**config.mk**
```make
export PLATFORM = ihp-sg13g2
export DESIGN_NAME = pc_sequencer
export DESIGN_NICKNAME = d
export VERILOG_FILES = /design/src/rtl/pc_sequencer_pkg.sv /design/src/rtl/pc_target_calc.sv /design/src/rtl/pc_sequencer.sv
export SDC_FILE = /design/constraint.sdc
export NUM_CORES = 1
export LEC_CHECK = 0
export ABC_AREA = 1
export CORE_MARGIN = 24
export CORE_UTILIZATION = 40
export DETAILED_ROUTE_END_ITERATION = 7
export DONT_BUFFER_PORTS = 1
export GPL_TIMING_DRIVEN = 0
export SYNTH_ARGS = -nofsm -noshare
export SYNTH_HDL_FRONTEND = slang
export SYNTH_SLANG_ARGS = --single-unit
```
**constraint.sdc**
```tcl
create_clock -name clk -period 3.3 [get_ports clk]
set_clock_uncertainty 0.2 [all_clocks]
set_input_delay 0.495 -clock clk [delete_from_list [all_inputs] [get_ports clk]]
set_output_delay 0.495 -clock clk [all_outputs]
set_load 0.005 [all_outputs]
```
**src/rtl/pc_sequencer_pkg.sv**
```systemverilog
// Shared definitions for the PC sequencer: next-PC select codes, FSM state encoding, address defaults.
// Latency: none (definitions only).
// Backpressure: n/a.
package pc_sequencer_pkg;

    // Default fetch addresses
    localparam logic [31:0] RESET_PC_DEF   = 32'h0000_3000;
    localparam logic [31:0] HANDLER_PC_DEF = 32'h0000_4180;

    // Highest legal fetch address when the alignment/range check is built in
    localparam logic [31:0] FETCH_ADDR_MAX = 32'h0000_6FFC;

    // npc_sel codes; 4..7 are reserved and behave like add4
    localparam logic [2:0] NPC_ADD4   = 3'd0;
    localparam logic [2:0] NPC_OFFSET = 3'd1;
    localparam logic [2:0] NPC_INDEX  = 3'd2;
    localparam logic [2:0] NPC_REG    = 3'd3;

    // Sequencer states
    typedef enum logic [1:0] {
        ST_BOOT     = 2'd0,
        ST_RUN      = 2'd1,
        ST_HOLD     = 2'd2,
        ST_REDIRECT = 2'd3
    } pc_state_e;

endpackage

```
**src/rtl/pc_target_calc.sv**
```systemverilog
// Next-PC target mux and link address (pc_d + 8).
// Latency: purely combinational, zero cycles.
// Backpressure: none; callers decide whether the target is taken.
module pc_target_calc
    import pc_sequencer_pkg::*;
(
    input  logic [2:0]  npc_sel,
    input  logic [31:0] pc_f,
    input  logic [31:0] pc_d,
    input  logic [31:0] offset,
    input  logic [25:0] index,
    input  logic [31:0] reg_target,
    output logic [31:0] target,
    output logic [31:0] pc_add8
);

    // Select the next sequential/branch/jump target; all sums wrap modulo 2^32
    always_comb begin
        target = pc_f + 32'd4;
        case (npc_sel)
            NPC_ADD4:   target = pc_f + 32'd4;
            NPC_OFFSET: target = pc_d + 32'd4 + offset;
            NPC_INDEX:  target = {pc_d[31:28], index, 2'b00};
            NPC_REG:    target = reg_target;
            default:    target = pc_f + 32'd4;
        endcase
    end

    assign pc_add8 = pc_d + 32'd8;

endmodule

```
**src/rtl/pc_sequencer.sv**
```systemverilog
// Fetch PC sequencer: boot, run, stall-hold and exception/eret redirect with a one-cycle bubble.
// Latency: new PC one cycle after the request; flush_d and pc_add8 are combinational.
// Backpressure: stall freezes pc_f; req_exc/req_eret override stall. Option macro: PC_ALIGN_CHECK_EN.
module pc_sequencer
    import pc_sequencer_pkg::*;
#(
    parameter logic [31:0] RESET_PC   = RESET_PC_DEF,
    parameter logic [31:0] HANDLER_PC = HANDLER_PC_DEF
) (
    input  logic        clk,
    input  logic        reset,
    input  logic        stall,
    input  logic [2:0]  npc_sel,
    input  logic [31:0] pc_d,
    input  logic [31:0] offset,
    input  logic [25:0] index,
    input  logic [31:0] reg_target,
    input  logic        req_exc,
    input  logic        req_eret,
    input  logic [31:0] epc,
    output logic [31:0] pc_f,
    output logic        pc_valid,
    output logic        flush_d,
    output logic [31:0] pc_add8,
    output logic        fetch_adel
);

    pc_state_e   state_q, state_d;
    logic [31:0] pc_f_q, pc_f_d;
    logic [31:0] target;

    pc_target_calc u_target_calc (
        .npc_sel    (npc_sel),
        .pc_f       (pc_f_q),
        .pc_d       (pc_d),
        .offset     (offset),
        .index      (index),
        .reg_target (reg_target),
        .target     (target),
        .pc_add8    (pc_add8)
    );

    // State and PC registers; reset drops any pending redirect or held target
    always_ff @(posedge clk or negedge reset) begin
        if (!reset) begin
            state_q <= ST_BOOT;
            pc_f_q  <= RESET_PC;
        end else begin
            state_q <= state_d;
            pc_f_q  <= pc_f_d;
        end
    end

    // Next state / next PC; priority exc > eret > redirect bubble > stall > npc_sel
    always_comb begin
        state_d  = state_q;
        pc_f_d   = pc_f_q;
        flush_d  = 1'b0;
        pc_valid = 1'b0;
        case (state_q)
            ST_BOOT: begin
                // Requests are ignored until the first real fetch is issued
                state_d = ST_RUN;
            end
            default: begin
                pc_valid = (state_q != ST_REDIRECT);
                if (req_exc) begin
                    pc_f_d  = HANDLER_PC;
                    flush_d = 1'b1;
                    state_d = ST_REDIRECT;
                end else if (req_eret) begin
                    pc_f_d  = epc;
                    flush_d = 1'b1;
                    state_d = ST_REDIRECT;
                end else if (state_q == ST_REDIRECT) begin
                    // Bubble cycle: redirected PC is held, npc_sel has no meaning yet
                    state_d = stall ? ST_HOLD : ST_RUN;
                end else if (stall) begin
                    state_d = ST_HOLD;
                end else begin
                    pc_f_d  = target;
                    state_d = ST_RUN;
                end
            end
        endcase
    end

    assign pc_f = pc_f_q;

`ifdef PC_ALIGN_CHECK_EN
    assign fetch_adel = pc_valid &&
                        ((pc_f_q[1:0] != 2'b00) ||
                         (pc_f_q < RESET_PC) ||
                         (pc_f_q > FETCH_ADDR_MAX));
`else
    assign fetch_adel = 1'b0;
`endif

endmodule

```
## Yosys cells after proc, flatten, opt, wreduce, memory -nomap -nowiden

Cells that the tools add are included.

- Flip-flop bits (word level): 34
- Bits of input ports: 162
- Output and inout port bits: 67
- Logic and storage cells: 29

- Add/sub/neg operators: 4
- Equal/unequal tests: 7
- Muxes and demuxes: 13
- Bitwise logic cells: 1
- Reduce and logical (&&, ||, !) cells: 2

Operators by type and width:

| operator | count |
|---|---|
| 2-to-1 mux 32 bit | 4 |
| one-hot mux 32 bit (3 select lines) | 1 |
| adder 32 x 3 -> 32 bit, second input constant | 2 |
| adder 32 bit | 1 |
| adder 32 x 4 -> 32 bit, second input constant | 1 |
| 2-to-1 mux 2 bit | 4 |
| equality test 3 x 2 -> 1 bit, second input constant | 2 |
| 2-to-1 mux 1 bit | 4 |
| equality test 3 x 1 -> 1 bit, second input constant | 1 |
| != test 3 x 1 -> 1 bit, second input constant | 1 |
| != test 3 bit, second input constant | 1 |
| AND reduction 3 bit | 1 |
| equality test 2 bit, second input constant | 1 |
| zero test 2 bit | 1 |
| != test 2 bit, second input constant | 1 |
| inverter 1 bit | 1 |

## Longest topological paths before layout

Gate-level depths: netlist (run 1).

- Depth after elaboration: 7
- Gate-level depth with buffers: 33
- Depth with buffers taken out: 33

## Cells and area by module

Synthesis (run 1) repeated with hierarchy kept, for this count alone.

- Cells, all modules: 852
- Area total of the unflattened synthesis: 9,342.2 um^2

Modules (own cells, without submodules):

| module | times used | cells each | area each (um^2) | sequential area each (um^2) |
|---|---|---|---|---|
| pc_target_calc | 1 | 586 | 5,539.2 | 0.0 |
| pc_sequencer | 1 | 266 | 3,803.0 | 1,665.6 |

## Least setup slack after synthesis (run 1)

OpenSTA, ideal clock, no wires.

- Path kind: input to output
- From: in pc_d[3]
- To: out pc_add8[31]
- Arrival: 2.738 ns
- Data required time: 2.605 ns
- Setup slack: -0.133 ns
- Stages on the path: 24
- Buffers on the path: 1
- Cell sequence: buf_4 -> nand2_2 -> nor2_2 -> nand2_1 -> nor2b_1 -> nand2_1 -> nor2b_1 -> nand2_1 -> nor2b_1 -> nand2_1 -> nor2b_2 -> nand2_1 -> nor2b_1 -> nand2_2 -> nor3_2 -> nand2_2 -> nor3_2 -> nand2_2 -> inv_4 -> nand4_1 -> nor3_2 -> nand3_1 -> nor2_1 -> xnor2_1

- Longest elaborated chain between the ends: 1

Ends and longest elaborated chain:

| element | line | source |
|---|---|---|
| start, declared | pc_sequencer.sv:14 | `input logic [31:0] pc_d,` |
| adder 32 x 4 -> 32 bit | pc_target_calc.sv:29 | `assign pc_add8 = pc_d + 32'd8;` |
| end, declared | pc_sequencer.sv:24 | `output logic [31:0] pc_add8,` |

Every way passes these cells.

## Final worst setup path (run 1)

- From: in pc_d[3]
- To: out pc_add8[5]

Same word-level chain as after synthesis.

==> results.ini, run 1 <==
[detailed_routing]
dr.first_iter.drc_count=367
routed_via_density=6.073
highest_layer=Metal5
dr_wl_metal3_mm=13.77
ant_nets=0
vias=6073
wl_metal4_mm=1.973
wire_per_inst_um=31.35
metal2_length_mm=15.57
totalWireLength_mm=31.35
first_pass_iters=5
drc_errors=0

[cts]
cts_htree_levels=3
clk_pin_slew_worst_paths_ns=0.03
root_buffer=buf_8
cts_sinks=34
cts_tree=done
clockBufferDepth=2
holdBufCountCts=0
clk_latency_ns=0.18
cts_buffers=9

[placed_design]
dp_slack_ns=-0.4608
io_buffers=0
dp_hpwl_mm=23.69
dpl_cell_area_um2=8852
gp_congestion=0.6057
dp_cells=812

[timing]
fin_crit_sh_pct=107.8
hold_ws_ns=0.1205
period_needed_ns=3.559
finalHoldViolations=0
slew_viol_final=0
finalSetupViolations=4
layout_setup_ws_ns=-0.2588
drv_fanout=0
worst_pin_slew_ns=0.4587
maxSlewHeadroom_pct=81.71
rsz0062_at_grt=yes
tns_ns=-0.5734
clock.fmax_mhz=281.0

[synth]
ys_seq_elements=34
yosys_warnings=1
syn-num-nets=953
avgSynthCellArea_um2=10.97
syn_inst=791
synth.distinct_cells=35
ys.flop_type=dfrbpq_1
syn-cell-area_um2=8675
yosysSeqAreaShare_pct=19.20

[power_and_ir_drop]
p_leak_nw=696.0
p_comb_share_pct=29.6
p_sw_mw=0.4113
internal_power_mw=0.9793
power.clock.fraction_pct=24.4
vdd_ir_drop_max_mv=2.864
p_total_mw=1.391
seq_power_share_pct=46.0
p_per_area_nw_per_um2=132.5
swShare_pct=29.56

[die]
dieWidth_um=195.3
start_util_pct=41.12
fp.dieH_um=195.3
core_um2=21100
fp.dieArea_um2=38130
io_pins=229
num_rows=38
taps=0

[cells_and_area]
utilization_pct=49.75
syn_to_final_growth_pct=21.00
fin_nets=1158
drive_gt1_share_pct=10.00
final_area_um2=10500
final_common_cell=buf_1
diodes=0
mostFrequentLayoutCells=207 x buf_1, 102 x nand2_1, 97 x inv_1, 67 x o21ai_1, 65 x nand3_1
nFillCells=1364
final_cell_count_no_fill=1000

[worst_setup_path]
rr_worst_depth=33
regToRegSetupSlack_ns=0.14
cp-start-kind=input pin
crit_top_cell=buf_1
crit_path_end_kind=output port
critPathSlowestCell=xnor2_1
cp_max_fo=2
r2r-start=pc_f[2]$_DFFE_PN0P_
cpPeakStageDelay_ns=0.13
critPathArrivalTime_ns=2.86
timing.rr.end=pc_f[31]$_DFFE_PN0P_
critPathKind=input pin to output port
worst_ep_required_time_ns=2.60

[min_path]
hold_path.startpoint=pc_f[1]$_DFFE_PN0P_
whs_path_depth=2
holdCritPathClass=flop to flop
hold_end=pc_f[1]$_DFFE_PN0P_

[job]
cap_viol_max_count=0

[global_routing]
overflow=0
grt_pass1_wl_mm=43.00
antenna_found_initial=0
grt_pass1_vias=5700
track_usage_pct=10.24
grt_max_degree=35

[run_status]
status=finished with violations
violations=setup timing

## worst max-delay path by stage
stage	endpoint	slack, ns	start
final	pc_add8[5]	-0.26	pc_d[3]
after floorplan	pc_add8[31]	0.01	pc_d[3]
after global placement	pc_add8[31]	-0.39	pc_d[3]
after CTS	pc_add8[30]	-0.004	pc_d[3]
after global routing	pc_add8[6]	-0.32	pc_d[3]
after detailed placement	pc_add8[31]	-0.46	pc_d[3]
## power by group through the flow
stage	clock network, mW	registers, mW	logic (mW)
2_1_floorplan	0	0.627	0.298
3_3_place_gp	0	0.644	0.365
3_5_place_dp	0	0.645	0.376
4_1_cts	0.343	0.640	0.385
5_1_grt	0.363	0.644	0.460
6_report	0.340	0.640	0.412
## logic make-up after synthesis
| kind of cell | Yosys count | synth area share (%) |
|---|---|---|
| compound gates | 158 | 17.56 |
| xor+xnor | 87 | 14.56 |
| buf+inv | 128 | 10.08 |
| flops | 34 | 19.20 |
| mux | 1 | 0.2092 |
| other cells | 1 | 0.08367 |
| simple gates | 382 | 38.30 |
## timing repair
item                       in CTS  in global routing
pin swaps                      17                 32
setup buffers                 124                 88
resized for setup               6                 26
setup endpoints to repair       5                 18
## state kept, by name, indices dropped and copies added (netlist names)
signal   count
pc_f        32
state_q      2
## critical path: cells and delay by family
kind / cells / cell delay, ns
AND/OR/NAND/NOR: 1 / 0.04
XOR/XNOR: 1 / 0.13
buffers and inverters: 29 / 2.18
## cells in the mapped netlist, types with 2 or more instances
| cell type | n | area (um2) |
|---|---|---|
| xnor2_1 | 49 | 711.2 |
| a21oi_1 | 60 | 544.3 |
| inv_4 | 2 | 21.77 |
| buf_8 | 4 | 94.35 |
| nand2b_1 | 32 | 290.3 |
| nor3_1 | 13 | 117.9 |
| nor3_2 | 3 | 48.99 |
| dfrbpq_1 | 34 | 1666 |
| nand4_1 | 17 | 185.1 |
| and3_1 | 2 | 25.40 |
| nor2b_1 | 32 | 290.3 |
| nand2_2 | 19 | 206.8 |
| buf_4 | 4 | 58.06 |
| o21ai_1 | 67 | 607.8 |
| nor2b_2 | 5 | 63.50 |
| buf_2 | 2 | 18.14 |
| nor4_1 | 5 | 54.43 |
| inv_1 | 92 | 500.8 |
| inv_2 | 3 | 21.77 |
| and2_1 | 7 | 63.50 |
| xor2_1 | 38 | 551.6 |
| a221oi_1 | 9 | 130.6 |
| nand2_1 | 121 | 878.2 |
| nand3_1 | 65 | 589.7 |
| nor2_2 | 11 | 119.8 |
| a22oi_1 | 21 | 227.8 |
| nand3b_1 | 3 | 38.10 |
| nor2_1 | 45 | 326.6 |
| buf_1 | 20 | 145.2 |
## layer usage
layer	up-vias	track usage [%]
Metal5	-	0
Metal4	2	0.6778
Metal3	219	16.11
Metal2	2801	25.23
Metal1	3051	-
## cell type report
type                       instances  area [um2]  area share, %
buffer                            31       361.1          3.440
clock inverter                     6       32.66         0.3111
tie                                1       7.258        0.06914
timing repair buffer             194        1441          13.73
clock buffer                       9       212.3          2.022
inverter                          97       546.1          5.203
multi-input combinational        628        6227          59.33
sequential                        34        1669          15.90
(Power assumes the default switching activity.)
==> run 2: changes to the inputs <==
- CORE_MARGIN: 24 -> 35
- CTS_CLUSTER_SIZE: default -> 5
- SYNTH_HIERARCHICAL: default -> 1
==> run 2 against run 1 <==
  * First-iteration DRC count is 3.0% lower
  * Synthesized cell count is 7.7% higher
  * Register-to-register slack better by 0.02 ns
  * The flow now finishes without violations
  * Sequential cell count stayed put
  * Hold slack got worse by 0.018 ns
  * Sequential power increased by 1%
  * Global-route usage fell by 1.7 points
  * Non-clock buffer count decreased by 61
  * Maximum frequency up 9.8%
  * Largest power group unchanged
  * Utilization is 2.3 points lower
  * Die area increased by 30%
==> results.ini, run 2 <==
[synth]
synth_top_cell_area_share_pct=17.83  ; -1.4 points
yosysMostFrequentCell=nor2_1
synth.distinct_cells=29  ; -17%
synthTopCellsByArea=dfrbpq_1 18%, nand2_2 9.8%, nor2_1 8.9%
syn_inst=852  ; +7.7%
yosys_warnings=4  ; +3
syn-num-nets=1014  ; +6.4%
yosysSeqAreaShare_pct=17.83  ; -1.4 points
ys_top_cells_by_count=115 x nor2_1, 108 x nand2_1, 84 x nand2_2, 78 x inv_1, 64 x nor3_1
avgSynthCellArea_um2=10.97  ; about the same
ys.flop_type=dfrbpq_1
yosysTopAreaCell=dfrbpq_1
syn-cell-area_um2=9342  ; +7.7%
ys_seq_elements=34  ; unchanged

[cts]
root_buffer=buf_8
cts_htree_levels=3  ; unchanged
cts_sinks=34  ; unchanged
cts_tree=done
clk_pin_slew_worst_paths_ns=0.02  ; about the same
clockBufferDepth=2  ; unchanged
cts_buffers=9  ; unchanged
clk_latency_ns=0.17  ; about the same

[cells_and_area]
multiInputGateArea_um2=6996  ; +12%
fin_nets=1154  ; -0.35%
nFillCells=1496  ; +9.7%
final_cell_count_no_fill=996  ; -0.40%
largest_register_ffs=32  ; unchanged
diodes=0  ; unchanged
regArea_um2=1671  ; +0.11%
final_common_cell=buf_1
mostFrequentLayoutCells=139 x buf_1, 111 x nor2_1, 98 x nand2_2, 94 x nand2_1, 83 x inv_1
syn_to_final_growth_pct=14.29
drive_gt1_share_pct=17.77  ; +7.8 points

[timing]
slew_viol_final=0  ; unchanged
hold_ws_ns=0.1023  ; -0.01822 ns
drv_fanout=0  ; unchanged
rsz0062_at_grt=yes
clock.fmax_mhz=308.6  ; +9.8%
fin_crit_sh_pct=98.21  ; -9.6 points
finalHoldViolations=0  ; unchanged
finalSetupViolations=0  ; -4
maxSlewHeadroom_pct=75.12  ; -6.6 points
period_needed_ns=3.241  ; -0.3180 ns
worst_pin_slew_ns=0.6239  ; +0.1652 ns

[worst_setup_path]
critPathKind=input pin to output port
worst_ep_required_time_ns=2.60  ; about the same
worstSetupStartpoint=pc_d[4]
critPathArrivalTime_ns=2.55  ; -0.31 ns
crit_path_end_kind=output port
cp-start-kind=input pin
cp_max_fo=4  ; +2
r2r-start=pc_f[2]$_DFFE_PN0P_

[placed_design]
gp_congestion=0.5794  ; -4.3%
dp_cells=883  ; +8.7%
io_buffers=0  ; unchanged
dp_hpwl_mm=27.53  ; +16%

[die]
io_pins=229  ; unchanged
fp.dieArea_um2=49650  ; +30%
fp.dieH_um=222.8  ; +14%
taps=0  ; unchanged
num_rows=39  ; +2.6%
core_um2=22500  ; +6.7%
dieWidth_um=222.8  ; +14%
start_util_pct=41.52  ; +0.40 points

[global_routing]
grt_pass1_wl_mm=45.41  ; +5.6%
overflow=0  ; unchanged
antenna_found_initial=0  ; unchanged
grt_max_degree=35  ; unchanged
track_usage_pct=8.497  ; -1.7 points
grt_pass1_vias=5811  ; +1.9%

[detailed_routing]
routed_via_density=5.964  ; -1.8%
dr.first_iter.drc_count=356  ; -3.0%
ant_nets=0  ; unchanged
wire_per_inst_um=33.13  ; +5.7%
first_pass_iters=4  ; -1
drc_errors=0  ; unchanged
totalWireLength_mm=33.00  ; +5.3%
vias=5940  ; -2.2%

[power_and_ir_drop]
p_per_area_nw_per_um2=133.7  ; +0.84%
p_total_mw=1.427  ; +2.6%
vdd_ir_drop_max_mv=5.929  ; +110%
p_leak_nw=767.1  ; +10%

[min_path]
hold_path.startpoint=pc_f[12]$_DFFE_PN1P_
holdCritPathClass=flop to flop

[job]
cap_viol_max_count=0  ; unchanged

[run_status]
status=finished, final reports clean

[run 2: cell types whose count changed after synthesis, moves of 18 or more]
cell and change:
nor2b_2 +18, o21ai_1 -26, nand2_2 +65, nor2_1 +70
nor3_1 +51, a21oi_1 -24, nand2b_1 -25, a221oi_1 +21
[run 2: cell type report]
type                            count  share of cell area [%]
Buffer                             35                   3.212
Inverter                           81                   4.299
Sequential cell                    34                   15.65
Clock inverter                      6                  0.3059
Multi-Input combinational cell    701                   65.52
Tie cell                            1                 0.06797
Timing Repair Buffer              129                   8.955
Clock buffer                        9                   1.988
[run 2: path summary, 6_finish.rpt]
check,endpoint,slack [ns],cells after the start
min reg2reg,pc_f[12]$_DFFE_PN1P_,0.10,2
max reg2reg,pc_f[30]$_DFFE_PN0P_,0.16,36
max,pc_add8[31],0.06,25
max in group asynchronous,pc_f[12]$_DFFE_PN1P_,2.65,0
min in group asynchronous,pc_f[0]$_DFFE_PN0P_,0.22,0
min,pc_f[12]$_DFFE_PN1P_,0.10,2
[run 2: cells by family after synthesis]
family / count (synthesis) / share of synthesized area, %
AOI/OAI and AO/OA: 113 / 12.87
xor gates and xnor gates: 87 / 13.52
buffers and inverters: 116 / 8.565
DFF: 34 / 17.83
other: 1 / 0.07769
and+or+nand+nor: 501 / 47.14
[run 2: metrics by stage]
step,area [um2],setup WS (ns),utilization (%),TNS [ns]
after floorplan,9342,0.09994,-,0
after global placement,9342,-0.3594,41.52,-1.616
after detailed placement,9567,-0.3873,42.52,-1.835
after CTS,10450,-0.01720,46.46,-0.03297
after global routing,10680,-0.1568,47.45,-0.8881
final,10680,0.05918,47.45,0
[run 2: routing by layer]
layer / wire, um / track usage, % / up-vias
Metal3: 15150 / 14.05 / 209
Metal1: - / - / 3092
Metal2: 16420 / 20.30 / 2634
Metal4: 1379 / 0.2818 / 5
Metal5: 50 / 0 / -
[run 2: repair_timing]
| item | in CTS | in global routing |
|---|---|---|
| hold endpoints to repair | 0 | 0 |
| gates resized for setup | 5 | 37 |
| setup buffers | 87 | 36 |
| setup endpoints to repair | 6 | 17 |
| pin swaps | 15 | 27 |
| hold buffers | 0 | 0 |
[run 2: where the power goes]
group | total, mW | internal, mW | switching, mW
sequential | 0.647 | 0.606 | 0.0413
combinational | 0.449 | 0.191 | 0.258
clock | 0.331 | 0.205 | 0.125
total | 1.43 | 1.00 | 0.424
[run 2: worst max-delay path, stage by stage]
cell and delay [ns]:
nand2_2 0.05, nor2b_2 0.07, nand2_2 0.06, nor2b_2 0.07
nand2_2 0.06, nor2b_2 0.08, nand2_2 0.07, nor2b_2 0.07
nand2_2 0.06, nor2b_2 0.07, buf_2 0.09, nand2_2 0.07
nor3_2 0.12, nand2_2 0.08, nor2b_2 0.07, nand2_2 0.08
nor3_2 0.09, nand3_1 0.14, nor2_2 0.09, nand2_2 0.07
nor2b_2 0.06, nand3_1 0.15, nor2b_2 0.11, nand2_2 0.06
xnor2_1 0.12
==> run 3: changes to the inputs <==
- CTS_CLUSTER_DIAMETER: default -> 200
- HOLD_SLACK_MARGIN: default -> 0.15
==> run 3 against run 2 <==
  * Via count rose by 0.24%
  * Highest routed layer is now Metal4
  * Clock power barely moved
  * Critical path depth did not move
  * Utilization rose by 0.15 points
  * Critical path type unchanged
  * Hold slack improved by 0.044 ns
  * Setup slack got worse by 0.0077 ns
  * Die area did not move
  * Combinational power rose by 0.9%
  * Sequential share of layout area barely moved
  * Register-to-register slack barely moved
  * Cell area rose by 0.31%
  * Global-route usage barely moved
==> results.ini, run 3 (same netlist as run 2, synthesis figures left out) <==
[detailed_routing]
routed_via_density=5.966  ; about the same
first_pass_iters=4  ; unchanged
ant_nets=0  ; unchanged
totalWireLength_mm=32.99  ; about the same
wire_per_inst_um=33.05  ; -0.24%
drc_errors=0  ; unchanged
vias=5954  ; +0.24%
dr.first_iter.drc_count=352  ; -1.1%

[worst_setup_path]
critPathKind=input pin to output port
cp_max_fo=4  ; unchanged
cp-start-kind=input pin
worst_ep_required_time_ns=2.60  ; about the same
regToRegSetupSlack_ns=0.16  ; about the same
crit_path_end_kind=output port
critPathArrivalTime_ns=2.55  ; about the same

[global_routing]
grt_pass1_wl_mm=45.46  ; +0.11%
overflow=0  ; unchanged
antenna_found_initial=0  ; unchanged
grt_pass1_vias=5820  ; +0.15%
grt_max_degree=35  ; unchanged
track_usage_pct=8.505  ; about the same

[timing]
period_needed_ns=3.249  ; +0.007715 ns
finalHoldViolations=0  ; unchanged
drv_fanout=0  ; unchanged
fin_crit_sh_pct=98.44  ; +0.23 points
finalSetupViolations=0  ; unchanged
slew_viol_final=0  ; unchanged
worst_pin_slew_ns=0.6246  ; +0.0007547 ns
rsz0062_at_grt=yes
maxSlewHeadroom_pct=75.09  ; about the same
clock.fmax_mhz=307.8  ; -0.24%

[placed_design]
gp_congestion=0.5794  ; unchanged
dp_hpwl_mm=27.53  ; unchanged
io_buffers=0  ; unchanged
dp_cells=883  ; unchanged

[cells_and_area]
final_common_cell=buf_1
syn_to_final_growth_pct=14.64
drive_gt1_share_pct=17.74  ; -0.036 points
mostFrequentLayoutCells=139 x buf_1, 111 x nor2_1, 98 x nand2_2, 94 x nand2_1, 83 x inv_1
nFillCells=1493  ; -0.20%
diodes=0  ; unchanged
fin_nets=1156  ; +0.17%
largest_register_ffs=32  ; unchanged
final_cell_count_no_fill=998  ; +0.20%

[die]
io_pins=229  ; unchanged
start_util_pct=41.52  ; unchanged
fp.dieH_um=222.8  ; unchanged
num_rows=39  ; unchanged
fp.dieArea_um2=49650  ; unchanged
dieWidth_um=222.8  ; unchanged
core_um2=22500  ; unchanged
taps=0  ; unchanged

[power_and_ir_drop]
p_total_mw=1.432  ; +0.34%
p_per_area_nw_per_um2=133.7  ; about the same
p_leak_nw=765.9  ; -0.15%
vdd_ir_drop_max_mv=5.952  ; +0.39%

[cts]
root_buffer=buf_8
cts_buffers=9  ; unchanged
cts_sinks=34  ; unchanged
cts_htree_levels=3  ; unchanged
clockBufferDepth=2  ; unchanged
cts_tree=done
clk_latency_ns=0.17  ; about the same
clk_pin_slew_worst_paths_ns=0.03  ; about the same

[job]
cap_viol_max_count=0  ; unchanged

[min_path]
holdCritPathClass=flop to flop

[run_status]
status=finished, final reports clean

[run 3: power by group]
group	total (mW)	internal [mW]	switching, mW
Clock	0.332	0.205	0.126
Sequential	0.647	0.606	0.0413
Combinational	0.453	0.194	0.259
Total	1.43	1.01	0.426
[run 3: layout make-up]
class                      count  area, um2  share of cell area (%)
buffer                        35      342.9                   3.202
clock buffer                   9      212.3                   1.982
clock inverter                 6      32.66                  0.3049
inverter                      81      459.0                   4.286
multi-input combinational    701       6996                   65.32
sequential                    34       1671                   15.60
tie                            1      7.258                 0.06776
timing repair buffer         131      988.8                   9.233
[run 3: through the flow]
step / hold WS (ns) / TNS, ns / cell area (um2) / setup slack, ns / util [%]
finish: 0.1461 / 0 / 10710 / 0.05146 / 47.60
global route: 0.1578 / -0.8880 / 10710 / -0.1568 / 47.60
CTS: 0.1624 / -0.03297 / 10490 / -0.01720 / 46.61
detailed placement: 0.09936 / -1.835 / 9567 / -0.3873 / 42.52
global placement: 0.09568 / -1.616 / 9342 / -0.3594 / 41.52
floorplan: 0.08421 / 0 / 9342 / 0.09994 / -
[run 3: critical path, stage by stage]
cell	delay (ns)
nand2_2	0.05
nor2b_2	0.07
nand2_2	0.06
nor2b_2	0.07
nand2_2	0.06
nor2b_2	0.08
nand2_2	0.07
nor2b_2	0.07
nand2_2	0.06
nor2b_2	0.07
buf_2	0.09
nand2_2	0.07
nor3_2	0.12
nand2_2	0.08
nor2b_2	0.07
nand2_2	0.08
nor3_2	0.09
nand3_1	0.14
nor2_2	0.09
nand2_2	0.07
nor2b_2	0.06
nand3_1	0.15
nor2b_2	0.11
nand2_2	0.06
xnor2_1	0.12
[run 3: worst paths after layout]
kind                                   endpoint                start  cells after the start
max                                 pc_add8[31]              pc_d[4]                     25
min                         pc_f[4]$_DFFE_PN0P_  pc_f[4]$_DFFE_PN0P_                      2
max reg2reg                pc_f[29]$_DFFE_PN0P_  pc_f[2]$_DFFE_PN0P_                     36
min reg2reg                 pc_f[4]$_DFFE_PN0P_  pc_f[4]$_DFFE_PN0P_                      2
max in group asynchronous  pc_f[12]$_DFFE_PN1P_                reset                      0
min in group asynchronous   pc_f[0]$_DFFE_PN0P_                reset                      0
[run 3: repair_timing]
| action | in CTS | in global routing |
|---|---|---|
| setup buffers | 87 | 36 |
| endpoints found under the setup margin | 6 | 17 |
| hold buffers | 2 | 0 |
| resized for setup | 5 | 37 |
| pin swaps | 15 | 27 |
| cloned | 0 | 0 |
| hold endpoints to repair | 2 | 0 |
[run 3: layer usage]
layer | GRT usage [%] | wire [um]
Metal2 | 20.33 | 16440
Metal3 | 14.06 | 15170
Metal4 | 0.2818 | 1373
Metal5 | 0 | 0
